--- config.mk ---
export PLATFORM = asap7
export DESIGN_NAME = instr_fetch_queue
export DESIGN_NICKNAME = d
export VERILOG_FILES = /design/src/rtl/ifetch_pkg.sv /design/src/rtl/ifq_fifo.sv /design/src/rtl/instr_fetch_queue.sv
export SDC_FILE = /design/constraint.sdc
export NUM_CORES = 1
export LEC_CHECK = 0
export BUFFER_PORTS_ARGS = -buffer_cell BUFx2_ASAP7_75t_R
export CAP_MARGIN = 40
export CORE_MARGIN = 0.75
export CORE_UTILIZATION = 60
export CORNER = TC
export CTS_CLUSTER_SIZE = 40
export DETAILED_ROUTE_END_ITERATION = 16
export PLACE_DENSITY = 0.9
export SLEW_MARGIN = 15
export SYNTH_ARGS = -nofsm -noshare
export SYNTH_HDL_FRONTEND = slang
export SYNTH_SLANG_ARGS = --single-unit
--- constraint.sdc ---
# times in ps, capacitances in fF
create_clock -name clk -period 430 [get_ports clk]
set_input_delay 64.5 -clock clk [delete_from_list [all_inputs] [get_ports clk]]
set_output_delay 64.5 -clock clk [all_outputs]
set_load 1 [all_outputs]
--- src/rtl/ifetch_pkg.sv ---
// Shared constants and types for the instruction fetch queue.
package ifetch_pkg;

    localparam logic [31:0] NOP_INSTR        = 32'h0000_0013;
    localparam logic [31:0] DEFAULT_RESET_PC = 32'h0000_0000;

    typedef struct packed {
        logic [31:0] pc;
        logic [31:0] instr;
    } ifq_entry_t;

endpackage

--- src/rtl/ifq_fifo.sv ---
// In-order prefetch buffer of {pc, instr} entries with flush.
// The head is read directly from storage flops, so a word pushed at an edge
// becomes visible at the head only in the following cycle.
module ifq_fifo
    import ifetch_pkg::*;
#(
    parameter int DEPTH = 4
) (
    input  logic                     clk,
    input  logic                     rst_b,
    input  logic                     push,
    input  ifq_entry_t               push_data,
    input  logic                     pop,
    input  logic                     flush,
    output ifq_entry_t               head,
    output logic                     head_valid,
    output logic [$clog2(DEPTH):0]   count
);

    localparam int AW = $clog2(DEPTH);
    localparam logic [AW:0]   FULL    = (AW + 1)'(DEPTH);
    localparam logic [AW:0]   CNT_ONE = (AW + 1)'(1);
    localparam logic [AW-1:0] PTR_ONE = AW'(1);

    ifq_entry_t    mem [DEPTH];
    logic [AW-1:0] wr_ptr;
    logic [AW-1:0] rd_ptr;
    logic          do_push;
    logic          do_pop;

    // Full-queue push is blocked defensively; upstream credits should prevent it.
    assign do_push    = push && (count != FULL);
    assign do_pop     = pop && head_valid;
    assign head_valid = (count != '0);
    assign head       = mem[rd_ptr];

    // Entry storage; no reset needed because count qualifies every read.
    always_ff @(posedge clk) begin
        if (do_push && !flush) begin
            mem[wr_ptr] <= push_data;
        end
    end

    // Pointer and occupancy tracking; flush wins over push and pop.
    always_ff @(posedge clk or negedge rst_b) begin
        if (!rst_b) begin
            wr_ptr <= '0;
            rd_ptr <= '0;
            count  <= '0;
        end else if (flush) begin
            wr_ptr <= '0;
            rd_ptr <= '0;
            count  <= '0;
        end else begin
            if (do_push) begin
                wr_ptr <= wr_ptr + PTR_ONE;
            end
            if (do_pop) begin
                rd_ptr <= rd_ptr + PTR_ONE;
            end
            if (do_push && !do_pop) begin
                count <= count + CNT_ONE;
            end else if (!do_push && do_pop) begin
                count <= count - CNT_ONE;
            end
        end
    end

endmodule

--- src/rtl/instr_fetch_queue.sv ---
// Sequential instruction fetcher with credit-limited prefetch queue and
// redirect handling (flush plus discard of stale in-flight responses).
module instr_fetch_queue
    import ifetch_pkg::*;
#(
    parameter logic [31:0] RESET_PC = DEFAULT_RESET_PC,
    parameter int          DEPTH    = 4
) (
    input  logic        clk,
    input  logic        reset,
    output logic        imem_req,
    output logic [31:0] imem_addr,
    input  logic        imem_gnt,
    input  logic        imem_rvalid,
    input  logic [31:0] imem_rdata,
    output logic        inst_valid,
    output logic [31:0] inst_out,
    output logic [31:0] inst_pc,
    input  logic        inst_ready,
    input  logic        redirect,
    input  logic [31:0] redirect_pc
);

    localparam int CW = $clog2(DEPTH) + 1;
    localparam logic [CW:0]   DEPTH_W = (CW + 1)'(DEPTH);
    localparam logic [CW-1:0] ONE     = CW'(1);

    logic [31:0]   fetch_pc;
    logic [31:0]   resp_pc;
    logic [31:0]   redirect_target;
    logic [CW-1:0] outstanding;
    logic [CW-1:0] outstanding_nxt;
    logic [CW-1:0] drop_cnt;
    logic [CW-1:0] fifo_count;
    logic [CW:0]   credit_used;
    logic          grant;
    logic          resp;
    logic          push;
    logic          pop;
    logic          fifo_valid;
    ifq_entry_t    push_entry;
    ifq_entry_t    head;

    // Every granted-but-unreturned word already owns a queue slot.
    assign credit_used     = {1'b0, outstanding} + {1'b0, fifo_count};
    // Request is held low while reset is asserted so the bus is quiet.
    assign imem_req        = reset && !redirect && (credit_used < DEPTH_W);
    assign imem_addr       = fetch_pc;
    assign grant           = imem_req && imem_gnt;
    // A response with nothing outstanding is ignored rather than underflowing.
    assign resp            = imem_rvalid && (outstanding != '0);
    // A response arriving during a redirect is stale along with everything else.
    assign push            = resp && (drop_cnt == '0) && !redirect;
    assign pop             = fifo_valid && inst_ready;
    assign redirect_target = redirect_pc & 32'hFFFF_FFFC;
    assign push_entry      = '{pc: resp_pc, instr: imem_rdata};

    assign inst_valid = fifo_valid;
    assign inst_out   = fifo_valid ? head.instr : NOP_INSTR;
    assign inst_pc    = fifo_valid ? head.pc : 32'h0000_0000;

    // Outstanding count after this cycle's grant and response.
    always_comb begin
        outstanding_nxt = outstanding;
        if (grant && !resp) begin
            outstanding_nxt = outstanding + ONE;
        end else if (!grant && resp) begin
            outstanding_nxt = outstanding - ONE;
        end
    end

    // Fetch/response PCs, credits and stale-response bookkeeping.
    always_ff @(posedge clk or negedge reset) begin
        if (!reset) begin
            fetch_pc    <= RESET_PC;
            resp_pc     <= RESET_PC;
            outstanding <= '0;
            drop_cnt    <= '0;
        end else begin
            outstanding <= outstanding_nxt;
            if (redirect) begin
                fetch_pc <= redirect_target;
                resp_pc  <= redirect_target;
                // Anything still in flight after this edge predates the redirect.
                drop_cnt <= outstanding_nxt;
            end else begin
                if (grant) begin
                    fetch_pc <= fetch_pc + 32'd4;
                end
                if (push) begin
                    resp_pc <= resp_pc + 32'd4;
                end
                if (resp && (drop_cnt != '0)) begin
                    drop_cnt <= drop_cnt - ONE;
                end
            end
        end
    end

    ifq_fifo #(
        .DEPTH (DEPTH)
    ) u_fifo (
        .clk        (clk),
        .rst_b      (reset),
        .push       (push),
        .push_data  (push_entry),
        .pop        (pop),
        .flush      (redirect),
        .head       (head),
        .head_valid (fifo_valid),
        .count      (fifo_count)
    );

endmodule
# Word-level counts from Yosys, hierarchy flattened
# Memory sizes are Yosys's and may differ from the RTL's.
# Cells that the tools add are included.
# W data, S select, Z words.
# totals
register_bits	77
ram_bits	256
out_inout_bits	98
wordCells	69
memories	1
# op_classes
addsub	10
order_cmp	1
n_eq_ne	1
n_mux	19
reduce_logical	30
# mem_list
name	words	width	read_ports	rd_ports_with_merged_regs	write_ports	line	source
u_fifo.mem	4	64	1	0	1	ifq_fifo.sv:25	ifq_entry_t mem [DEPTH];
# ops
operator	n
$mux W32	6
$add A32 B3 Y32 const B	2
$mux W3	7
$logic_and A1 B1 Y1	15
$reduce_bool A3 Y1	4
$reduce_bool A2 Y1	5
$sub A3 B1 Y3 const B	3
$mux W2	4
$add A3 B1 Y3 const B	2
$logic_not A1 Y1	5
$add A2 B1 Y2 const B	2
$add A3 B3 Y4	1
$lt A4 B3 Y1 const B	1
$logic_not A3 Y1	1
$ne A3 B3 Y1 const B	1
$mux W1	2

# Logic depth before layout (Yosys ltp)
# Gate-level depths: netlist (run 1).
# logic_depth
depth_word	10
depth_mapped	10

# Modules after synthesis
# Synthesis (run 1) repeated with hierarchy kept, for this count alone.
# unflattened
cells_unflattened	1981
area_unflattened_um2	246.387
# by_module_without_submodules
module	instances	cells_each	area_each_um2
ifq_fifo	1	1450	179.290
instr_fetch_queue	1	531	67.097

# Worst setup path after synthesis (run 1)
# Ideal clock, no wire load.
# synth_path
kind	reg-to-reg
startpoint	register resp_pc[4]
endpoint	register resp_pc[30]
setup_ps	24.5
t_arrival_ps	330.6
t_required_ps	405.5
path_slack_ps	74.9
stages_incl_launch_ff	8
period_less_slack_ps	355.1
cell_sequence	DFFASRHQNx1 -> OR5x1 -> OR3x2 -> OR4x1 -> BUFx3 -> OR4x1 -> OA211x2 -> AOI21x1
# synth_via
elab_chain_cells	3
# synth_lines
element	line	source
start: declaration	instr_fetch_queue.sv:29	logic [31:0] resp_pc;
start signal: assignment	instr_fetch_queue.sv:83	resp_pc <= redirect_target;
start signal: assignment	instr_fetch_queue.sv:91	resp_pc <= resp_pc + 32'd4;
$add A32 B3 Y32	instr_fetch_queue.sv:91	
$mux W32	instr_fetch_queue.sv:90	if (push) begin
$mux W32	instr_fetch_queue.sv:81	if (redirect) begin
# Every way passes these cells. The select of a mux whose other input is x is not followed.
# A chain may end at the register's enable or synchronous reset.

# Worst setup path in the final report (run 1)
# layout_path
startpoint	register u_fifo.rd_ptr[0]
endpoint	output inst_out[1]
# layout_via
elab_chain_cells	2
# layout_lines
element	line	source
start: declaration	ifq_fifo.sv:27	logic [AW-1:0] rd_ptr;
start signal: assignment	ifq_fifo.sv:59	rd_ptr <= rd_ptr + PTR_ONE;
$mem_v2 Z4 W64	--	
$mux W32	instr_fetch_queue.sv:59	assign inst_out = fifo_valid ? head.instr : NOP_INSTR;
end: declaration	instr_fetch_queue.sv:17	output logic [31:0] inst_out,
# Every way passes these cells.

==> impl_metrics.csv, run 1 <==
group,metric,value,unit
outcome,run_status,"finished clean",
timing,worst_slack,12.7,ps
final_layout,fillCellCount,1708,
die,num_io_pins,168,
placed_design,post_place_instance_area,244,sq um
final_layout,final_core_util,0.687,
power,sw_frac_of_total,0.312,
global_route,gr-usage-m4,0.0297,
critical_path,ff2ff_path_depth,7,
synth,synth_area_leader,"DFFHQNx1_ASAP7_75t_R",
global_route,grt_pass1_vias,15400,
critical_path,endpoint_kind,"output port",
placed_design,finalWeightedCongestion,0.553,
die,die_w,21.1,um
synth,synth.area.top_cells,"DFFHQNx1_ASAP7_75t_R 31%, DFFASRHQNx1_ASAP7_75t_R 12%, NAND2x1_ASAP7_75t_R 7.7%",
synth,yosys_most_used_dff,"DFFHQNx1_ASAP7_75t_R",
final_layout,layout.cells.most_common,"DFFHQNx1_ASAP7_75t_R",
final_layout,antennaDiodeCount,0,
placed_design,port-buffer-count,161,
power,seq_pwr_share,0.396,
power,internal-power,2250,uW
timing,maxSlewHeadroom,0.482,
clock_network,clock_latency,100,ps
synth,yosys.area.top_type_share,0.313,
power,power.switching,1020,uW
die,start_util,0.607,
die,design.die.area,447,sq um
final_layout,final_layout_size_suffix_gt1_frac,0.396,
route,route.vias.total,16900,
die,die_h,21.1,um
route,drt_drc_violations_left,0,
synth,synthCells,1796,
final_layout,most-common-layout-cells,"248 x DFFHQNx1_ASAP7_75t_R, 243 x BUFx2_ASAP7_75t_R, 196 x AO21x1_ASAP7_75t_R",
placed_design,place.detailed.hpwl,2980,um
min_path,hold_depth,3,
timing,setup-violations-final,0,
route,drt_pre_antenna_iters,4,
global_route,gr-total-overflow,0,
min_path,hp-class,"input port to register",
clock_network,cts_tree,"built",
global_route,grt_start_max_net_pins,161,
clock_network,clockBufferDepth,3,
final_layout,multi_input_comb_area,113,sq um
timing,grt_setup_unrepaired,"no",
route,antenna_left,0,
clock_network,cts.sinks,321,
power,clockPowerShare,0.225,
clock_network,cts_inserted_buffers,40,
critical_path,timing.rr.start,"resp_pc[16]$_DFFE_PN0P_",
run,drv.max_cap_violation_count,0,
critical_path,critical_path_arrival,353,ps
critical_path,r2r_setup_slack,37,ps
timing,totalNegativeSetupSlack,0,ps
power,powerDensity,12500,nW/um^2
min_path,startpoint_of_the_lowest_slack_hold_path,"imem_rvalid",
placed_design,dpl_worst_slack,57.3,ps
route,routed_wl,4750,um
clock_network,clock-root-buffer,"BUFx4_ASAP7_75t_R",
global_route,groute.usage.overall,0.123,
timing,hold_violations,0,
final_layout,nets,2122,
synth,synth-seq-cells,321,
critical_path,criticalPathCategory,"register to output port",
die,core_region_area,381,sq um
synth,synth.distinct_cells,35,
global_route,grt_pass1_wl,7410,um
global_route,most_congested_layer_reported_by_global_routing,"M2",
route,drt_first_iter_violations,432,
synth,synthesis.yosys.warnings,1,
synth,postSynthAreaPerCell,0.129,sq um
synth,synth-seq-area-share,0.432,
final_layout,synthToLayoutAreaGrowth,13.2,%
timing,clock_skew,7.43,ps
critical_path,crit_start,"u_fifo.rd_ptr[0]$_DFFE_PN0P_",
clock_network,htreeDepth,2,
global_route,use_m2,0.284,
final_layout,design_area,262,sq um
synth,netlist_area,231,sq um
critical_path,startpoint_class_of_the_critical_path,"register",
timing,post-route-min-period,417,ps
power,share_comb_of_total_power,0.380,
critical_path,worst_ep_required_time,366,ps
min_path,min_delay_worst_endpoint,"outstanding[2]$_DFF_PN0_",
timing,clock.fmax,2.40,GHz
critical_path,path_max_fanout,90,
power,cellLeakagePower,0.245,uW
final_layout,ff_latch_area,100,sq um
die,std_cell_rows,72,
critical_path,crit_reg_reg_endpoint,"resp_pc[30]$_DFFE_PN0P_",
synth,asyncSetResetFlopFracSynth,0.227,
route,vias_per_cell,7.59,
timing,worst_pin_slew,166,ps
global_route,m3_track_demand_over_resource_in_global_routing,0.256,
clock_network,cts.reportedPaths.clkPinSlew,15,ps
timing,slew_viol_final,0,
timing,final.period_utilization,0.970,
power,max-vdd-ir-drop,0.00450,V
route,detail_route.wl_per_cell,2.14,um
-- sequential cells by signal, indices dropped and copies added (netlist names) --
signal and flops:
drop_cnt 3, u_fifo.mem 248, imem_addr 30, outstanding 3, resp_pc 30, u_fifo.rd_ptr 2, u_fifo.count 3, u_fifo.wr_ptr 2
-- stage by stage --
stage | hold WS [ps] | cells | total power, uW
6_report | 5.80 | 2221 | 3270
5_1_grt | 0.375 | 2221 | 3360
4_1_cts | 0.0406 | 2196 | 3230
3_5_place_dp | 53.7 | 2069 | 2500
3_3_place_gp | 53.1 | 2068 | 2480
2_1_floorplan | 43.3 | 1871 | 2230
-- synth_stat cells, drive strengths merged, types with 2 or more instances --
| cell type | instances |
|---|---|
| DFFHQN | 248 |
| NAND2 | 204 |
| AO21 | 196 |
| INV | 182 |
| BUF | 148 |
| AND2 | 139 |
| OA21 | 135 |
| OA211 | 134 |
| NOR2 | 78 |
| DFFASRHQN | 73 |
| AOI21 | 61 |
| OR3 | 47 |
| OR4 | 21 |
| OR2 | 20 |
| XNOR2 | 19 |
| AND3 | 17 |
| OAI21 | 16 |
| AO32 | 15 |
| OR5 | 11 |
| XOR2 | 8 |
| AND4 | 7 |
| AO221 | 3 |
| AND5 | 2 |
| AO22 | 2 |
| AOI211 | 2 |
| NAND3 | 2 |
| NOR3 | 2 |
-- what timing repair did --
| action | in CTS | in global routing |
|---|---|---|
| pin swaps | 0 | 1 |
| endpoints found under the setup margin | 23 | 62 |
| gates resized for setup | 3 | 13 |
| setup buffers | 0 | 7 |
| endpoints found under the hold margin | 121 | 18 |
| cloned | 0 | 3 |
| hold buffers | 59 | 15 |
-- worst max path at each step --
stage,end,slack (ps)
2_1_floorplan,resp_pc[30]$_DFFE_PN0P_,75
3_3_place_gp,imem_addr[30]$_DFFE_PN0P_,60
3_5_place_dp,imem_addr[30]$_DFFE_PN0P_,57
4_1_cts,inst_out[1],3
5_1_grt,inst_out[0],0.2
6_report,inst_out[1],13
-- logic make-up after synthesis --
group	after synthesis	share of synthesized area
adder cells (fa/ha/maj)	2	0.00145
AO/OA/AOI/OAI	564	0.252
buffers and inverters	330	0.0820
AND/OR/NAND/NOR	550	0.213
XOR/XNOR	27	0.0187
other	2	0.000378
flip-flops	321	0.432
-- power groups by stage --
| stage | clock (uW) | combinational (uW) | sequential [uW] |
|---|---|---|---|
| finish | 734 | 1240 | 1290 |
| global route | 764 | 1300 | 1300 |
| CTS | 734 | 1200 | 1290 |
| floorplan | 0 | 936 | 1290 |
| detailed placement | 0 | 1190 | 1320 |
| global placement | 0 | 1170 | 1310 |
-- final cells by class --
| class | instances | share of cell area |
|---|---|---|
| multi-input combinational | 1143 | 0.431 |
| timing repair buffer | 286 | 0.0901 |
| clock buffer | 63 | 0.0366 |
| tap | 144 | 0.0160 |
| tie | 77 | 0.0129 |
| inverter | 182 | 0.0306 |
| sequential | 321 | 0.382 |
| clock inverter | 5 | 0.00117 |
-- worst max-delay path, cell delays in order (launching register included) --
cell	delay [ps]
DFFASRHQNx1_ASAP7_75t_R	61
BUFx3_ASAP7_75t_R	22
BUFx10_ASAP7_75t_R	45
NAND2x1_ASAP7_75t_R	16
OA211x2_ASAP7_75t_R	37
OR3x1_ASAP7_75t_R	32
BUFx2_ASAP7_75t_R	22
-- per-layer routing --
| layer | wire length (um) | share of wire |
|---|---|---|
| M7 | 0 | 0 |
| M6 | 0 | 0 |
| M5 | 115 | 0.024 |
| M4 | 650 | 0.14 |
| M3 | 2400 | 0.50 |
| M2 | 1590 | 0.33 |
(Power assumes the default switching activity.)
==> run 2: changes to the inputs <==
Settings changed: ABC_AREA set to 1, BUFFER_PORTS_ARGS -buffer_cell BUFx2_ASAP7_75t_R to not set, CORE_UTILIZATION 60 to 64, DONT_BUFFER_PORTS set to 1.
==> impl_metrics.csv, run 2 <==
group,metric,value,unit
synth,asyncSetResetFlopFracSynth,0.227,
route,route.vias.total,16800,
final_layout,antennaDiodeCount,0,
global_route,grt_start_max_net_pins,123,
timing,setup-violations-final,0,
clock_network,clock_latency,98,ps
clock_network,cts_inserted_buffers,38,
route,drt_drc_violations_left,0,
synth,yosys.area_share.simple,0.187,
clock_network,clockBufferDepth,3,
final_layout,register_with_the_highest_flop_count,"u_fifo.mem",
die,core_region_area,370,sq um
final_layout,layout.cells.most_common,"NAND2x1_ASAP7_75t_R",
timing,worst_slack,7.38,ps
route,routed_wl,4740,um
critical_path,criticalPathCategory,"register to output port",
synth,synthCells,1792,
power,max-vdd-ir-drop,0.00498,V
synth,synth_comb_area_leader,"compound AO/OA/AOI/OAI gates",
synth,synth-adder-area-share,0.000853,
die,std_cell_rows,71,
synth,synth_xor_area_frac,0.0154,
route,drt_pre_antenna_iters,4,
synth,synth-seq-cells,321,
timing,totalNegativeSetupSlack,0,ps
timing,hold_violations,0,
synth,synth_top_cells_by_count,"316 x NAND2x1_ASAP7_75t_R, 284 x AO21x1_ASAP7_75t_R, 282 x OA21x2_ASAP7_75t_R, 248 x DFFHQNx1_ASAP7_75t_R, 102 x INVx1_ASAP7_75t_R",
timing,slew_viol_final,0,
placed_design,post_place_instance_area,237,sq um
synth,yosys_most_used_dff,"DFFHQNx1_ASAP7_75t_R",
global_route,grt_pass1_vias,15300,
final_layout,most-common-layout-cells,"316 x NAND2x1_ASAP7_75t_R, 284 x AO21x1_ASAP7_75t_R, 282 x OA21x2_ASAP7_75t_R",
die,num_io_pins,168,
synth,synthesis.yosys.warnings,1,
clock_network,cts.reportedPaths.clkPinSlew,17,ps
die,start_util,0.647,
route,drt_first_iter_violations,346,
final_layout,largest_register_ffs,248,
synth,synth_area_leader,"DFFHQNx1_ASAP7_75t_R",
synth,fraction_of_the_mapped_netlist_area_in_compound_gates,0.304,
clock_network,clock-root-buffer,"BUFx4_ASAP7_75t_R",
die,design.die.area,434,sq um
timing,post-route-min-period,423,ps
critical_path,endpoint_kind,"output port",
die,die_h,20.8,um
outcome,run_status,"finished clean",
synth,synth.area.top_cells,"DFFHQNx1_ASAP7_75t_R 30%, OA21x2_ASAP7_75t_R 12%, DFFASRHQNx1_ASAP7_75t_R 12%",
global_route,use_m2,0.308,
final_layout,design_area,258,sq um
timing,clock.fmax,2.37,GHz
run,drv.max_cap_violation_count,0,
global_route,groute.usage.overall,0.131,
clock_network,cts_tree,"built",
final_layout,synthToLayoutAreaGrowth,7.98,%
clock_network,cts.sinks,321,
synth,netlist_area,239,sq um
synth,post-synth-top-count-cell,"NAND2x1_ASAP7_75t_R",
route,antenna_left,0,
timing,grt_setup_unrepaired,"no",
global_route,gr-total-overflow,0,
die,die_w,20.8,um
global_route,most_congested_layer_reported_by_global_routing,"M2",
synth,yosys.area.top_type_share,0.302,
critical_path,critical_path_arrival,358,ps
timing,final.period_utilization,0.983,
critical_path,startpoint_class_of_the_critical_path,"register",
timing,worst_pin_slew,209,ps
timing,maxSlewHeadroom,0.346,
min_path,hp-class,"input port to register",
critical_path,r2r_setup_slack,26,ps
placed_design,port-buffer-count,0,
placed_design,dpl_worst_slack,70.1,ps
placed_design,finalWeightedCongestion,0.608,
power,cellLeakagePower,0.227,uW
power,powerDensity,12400,nW/um^2
clock_network,htreeDepth,2,
synth,synth-seq-area-share,0.418,
critical_path,worst_ep_required_time,366,ps
synth,postSynthAreaPerCell,0.133,sq um
final_layout,nets,2026,
route,vias_per_cell,7.89,
critical_path,path_max_fanout,122,
timing,clock_skew,7.84,ps
global_route,m3_track_demand_over_resource_in_global_routing,0.275,
placed_design,place.detailed.hpwl,2880,um
global_route,grt_pass1_wl,7550,um
synth,synth.distinct_cells,39,
final_layout,final_layout_size_suffix_gt1_frac,0.305,
global_route,gr-usage-m4,0.0293,
route,detail_route.wl_per_cell,2.23,um
run 2: changes by cell type after synthesis, moves of 27 or more:
cell,before,now
OA21x2_ASAP7_75t_R,135,282
AND2x2_ASAP7_75t_R,139,44
NOR2x1_ASAP7_75t_R,78,51
OAI21x1_ASAP7_75t_R,16,45
AO21x1_ASAP7_75t_R,196,284
BUFx2_ASAP7_75t_R,142,70
OA211x2_ASAP7_75t_R,134,4
BUFx6f_ASAP7_75t_R,2,29
OR3x1_ASAP7_75t_R,46,10
INVx1_ASAP7_75t_R,181,102
NAND2x1_ASAP7_75t_R,204,316
run 2: power breakdown:
group / internal, uW / total, uW / switching (uW)
sequential: 1150 / 1300 / 144
clock: 407 / 717 / 310
combinational: 573 / 1190 / 618
run 2: final cells by class:
class,instances,area [sq um]
fillers,1671,111
clock buffers,62,9.36
clock inverters,7,0.365
well taps,142,4.14
repair buffers,175,14.9
flip-flops and latches,321,100
multi-input cells,1237,121
inverters,105,4.69
tie cells,77,3.37
run 2: critical path: stages (launching register included):
cell and delay (ps):
DFFASRHQNx1_ASAP7_75t_R 72, BUFx6f_ASAP7_75t_R 66, AO21x1_ASAP7_75t_R 49, AO21x1_ASAP7_75t_R 26, AOI21x1_ASAP7_75t_R 16
run 2: final timing paths:
path / start / to / cells past startpoint
worst max-delay path: u_fifo.rd_ptr[0]$_DFFE_PN0P_ / inst_pc[8] / 4
worst min-delay path: imem_gnt / outstanding[1]$_DFF_PN0_ / 5
worst max register to register: outstanding[1]$_DFF_PN0_ / u_fifo.mem[0][35]$_DFFE_PP_ / 8
worst min register to register: u_fifo.mem[3][9]$_DFFE_PP_ / u_fifo.mem[3][9]$_DFFE_PP_ / 2
max in group asynchronous: reset / imem_addr[3]$_DFFE_PN0P_ / 4
min in group asynchronous: reset / resp_pc[10]$_DFFE_PN0P_ / 3
run 2: kinds of logic (layout without fill, tap and decap cells):
kind of cell,count (synthesis),after routing
buffers and inverters,232,349
and+or+nand+nor,490,490
xor gates and xnor gates,23,23
adders and majority gates,1,1
DFF,321,321
other,2,77
AOI/OAI and AO/OA,723,723
run 2: stage by stage:
stage | power (uW) | util | hold slack [ps] | instances
final | 3210 | 0.699 | 5.74 | 2126
after global placement | 2430 | 0.641 | 49.4 | 1904
after floorplan | 2350 | - | 43.3 | 1867
after detailed placement | 2450 | 0.642 | 48.7 | 1905
after CTS | 3200 | 0.698 | 0.145 | 2120
after global routing | 3300 | 0.699 | 0.201 | 2126
run 2: metal layers:
| metal | wire length [um] | part of all wire | vias up |
|---|---|---|---|
| M1 | - | - | 6260 |
| M3 | 2400 | 0.51 | 1272 |
| M6 | 0 | 0 | 0 |
| M5 | 124 | 0.026 | 0 |
| M2 | 1620 | 0.34 | 9077 |
| M4 | 600 | 0.13 | 158 |
| M7 | 0 | 0 | - |
run 2: timing repair:
item | CTS | global route
hold buffers | 146 | 6
hold endpoints to repair | 256 | 6
setup buffers | 0 | 0
endpoints found under the setup margin | 0 | 1
==> run 3: changes to the inputs <==
--- a/config.mk
+++ b/config.mk
@@ -9,4 +9,6 @@
 export CAP_MARGIN = 40
+export CELL_PAD_IN_SITES_DETAIL_PLACEMENT = 2
+export CELL_PAD_IN_SITES_GLOBAL_PLACEMENT = 2
 export CORE_MARGIN = 0.75
-export CORE_UTILIZATION = 64
+export CORE_UTILIZATION = 43
 export CORNER = TC
@@ -15,4 +17,3 @@
 export DONT_BUFFER_PORTS = 1
-export PLACE_DENSITY = 0.9
-export SLEW_MARGIN = 15
+export PLACE_DENSITY = 0.91
 export SYNTH_ARGS = -nofsm -noshare
==> constraint.sdc (replaced) <==
# times in ps, capacitances in fF
create_clock -name clk -period 430 [get_ports clk]
set_input_delay 107.5 -clock clk [delete_from_list [all_inputs] [get_ports clk]]
set_output_delay 107.5 -clock clk [all_outputs]
set_load 1 [all_outputs]
==> impl_metrics.csv, run 3 (synthesized netlist as in run 2, its figures left out) <==
group,metric,value,unit
outcome,run_status,"finished clean",
final_layout,fillCellCount,3285,
run,drv.max_cap_violation_count,0,
critical_path,timing.rr.start,"outstanding[0]$_DFF_PN0_",
critical_path,path_max_fanout,66,
critical_path,worst_ep_required_time,323,ps
placed_design,finalWeightedCongestion,0.554,
critical_path,ff2ff_path_depth,8,
placed_design,place.detailed.hpwl,3540,um
placed_design,post_place_instance_area,239,sq um
clock_network,htreeDepth,1,
power,max-vdd-ir-drop,0.00562,V
global_route,gr-total-overflow,0,
timing,clock_skew,9.90,ps
critical_path,endpoint_kind,"output port",
timing,maxSlewHeadroom,0.288,
timing,hold_violations,0,
final_layout,most-common-layout-cells,"316 x NAND2x1_ASAP7_75t_R, 284 x AO21x1_ASAP7_75t_R, 282 x OA21x2_ASAP7_75t_R",
final_layout,ff_latch_area,100,sq um
route,drt_first_iter_violations,317,
clock_network,clock_latency,92,ps
timing,finalHoldWorstSlack,15.2,ps
timing,slew_viol_final,0,
route,drt_pre_antenna_iters,4,
route,route.vias.total,15700,
min_path,hp-class,"input port to async pin",
final_layout,antennaDiodeCount,0,
global_route,grt_pass1_vias,15700,
die,core_region_area,553,sq um
final_layout,synthToLayoutAreaGrowth,4.06,%
route,drt_drc_violations_left,0,
timing,clock.fmax,2.37,GHz
clock_network,clockBufferDepth,3,
critical_path,criticalPathCategory,"register to output port",
global_route,grt_pass1_wl,8320,um
die,die_h,25.1,um
route,vias_per_cell,7.88,
die,start_util,0.432,
power,powerDensity,12800,nW/um^2
critical_path,crit_reg_reg_endpoint,"u_fifo.mem[0][22]$_DFFE_PP_",
global_route,groute.usage.overall,0.100,
clock_network,cts_tree,"built",
final_layout,nets,1868,
power,cellLeakagePower,0.218,uW
final_layout,largest_register_ffs,248,
final_layout,layout.cells.most_common,"NAND2x1_ASAP7_75t_R",
final_layout,register_with_the_highest_flop_count,"u_fifo.mem",
final_layout,final_layout_size_suffix_gt1_frac,0.242,
die,design.die.area,629,sq um
final_layout,multi_input_comb_area,121,sq um
critical_path,startpoint_class_of_the_critical_path,"register",
final_layout,design_area,249,sq um
critical_path,setup.worst_path.end,"inst_out[16]",
clock_network,cts.reportedPaths.clkPinSlew,18,ps
critical_path,crit_start,"u_fifo.rd_ptr[1]$_DFFE_PN0P_",
critical_path,r2r_setup_slack,17,ps
die,std_cell_rows,87,
die,num_io_pins,168,
placed_design,port-buffer-count,0,
timing,worst_pin_slew,228,ps
route,detail_route.wl_per_cell,2.77,um
route,antenna_left,0,
clock_network,cts.sinks,321,
timing,post-route-min-period,421,ps
final_layout,final_core_util,0.450,
global_route,grt_start_max_net_pins,101,
route,routed_wl,5490,um
timing,final.period_utilization,0.980,
critical_path,critical_path_arrival,314,ps
timing,setup-violations-final,0,
clock_network,clock-root-buffer,"BUFx8_ASAP7_75t_R",
clock_network,cts_inserted_buffers,20,
die,die_w,25.1,um
[run 3: changes by cell type in the layout (fill, tap and decap cells not counted), moves of 2 or more]
| cell | change |
|---|---|
| INVx5_ASAP7_75t_R | +2 |
| BUFx4f_ASAP7_75t_R | -6 |
| BUFx4_ASAP7_75t_R | -5 |
| BUFx10_ASAP7_75t_R | -2 |
| BUFx2_ASAP7_75t_R | -158 |
| INVx4_ASAP7_75t_R | +2 |
| BUFx3_ASAP7_75t_R | +8 |
| BUFx16f_ASAP7_75t_R | +19 |
| INVx1_ASAP7_75t_R | -5 |
| INVx6_ASAP7_75t_R | +2 |
| BUFx8_ASAP7_75t_R | -30 |
[run 3: report_power, final]
group          total, uW  internal, uW  switching (uW)
clock                701           365             336
combinational       1200           568             631
sequential          1290          1150             140
total               3190          2090            1110
[run 3: repair_timing]
item / 4_1_cts / 5_1_grt
cloned: 0 / 2
setup buffers: 0 / 5
endpoints found under the hold margin: 73 / 0
endpoints found under the setup margin: 42 / 53
pin swaps: 0 / 10
hold buffers: 1 / 0
[run 3: cell type report]
cell class | count | area share
inverter | 105 | 0.0190
sequential | 321 | 0.402
clock inverter | 8 | 0.00533
tie | 77 | 0.0135
tap | 174 | 0.0204
multi-input combinational | 1237 | 0.488
timing repair buffer | 35 | 0.0230
clock buffer | 28 | 0.0293
[run 3: worst max-delay path, cell delays in order, from the launching register on]
cell and delay, ps:
DFFASRHQNx1_ASAP7_75t_R 75, BUFx8_ASAP7_75t_R 54, AO21x1_ASAP7_75t_R 37, AO21x1_ASAP7_75t_R 26, AOI21x1_ASAP7_75t_R 15
[run 3: worst min path at each step]
stage / from / end / cells after the start
after floorplan: resp_pc[3]$_DFFE_PN0P_ / resp_pc[3]$_DFFE_PN0P_ / 1
after global placement: resp_pc[3]$_DFFE_PN0P_ / resp_pc[3]$_DFFE_PN0P_ / 1
after detailed placement: resp_pc[3]$_DFFE_PN0P_ / resp_pc[3]$_DFFE_PN0P_ / 1
after CTS: redirect_pc[30] / imem_addr[30]$_DFFE_PN0P_ / 2
after global routing: redirect_pc[30] / imem_addr[30]$_DFFE_PN0P_ / 2
final: reset / imem_addr[8]$_DFFE_PN0P_ / 1
[run 3: metal layers]
layer	vias up	GRT usage	routed length (um)
M4	116	0.0269	424
M2	8975	0.216	2080
M5	0	0.0150	112
M6	0	0	0
M3	631	0.225	2880
M7	-	0	0
M1	5928	-	-
[run 3: stage by stage]
stage	power (uW)	instances	setup slack [ps]	TNS, ps
after floorplan	2350	1867	64.8	0
after global placement	2470	1941	55.9	0
after detailed placement	2490	1941	51.2	0
after global routing	3300	1985	-1.83	-2.19
after CTS	3190	1978	1.49	0
final	3190	1985	8.66	0
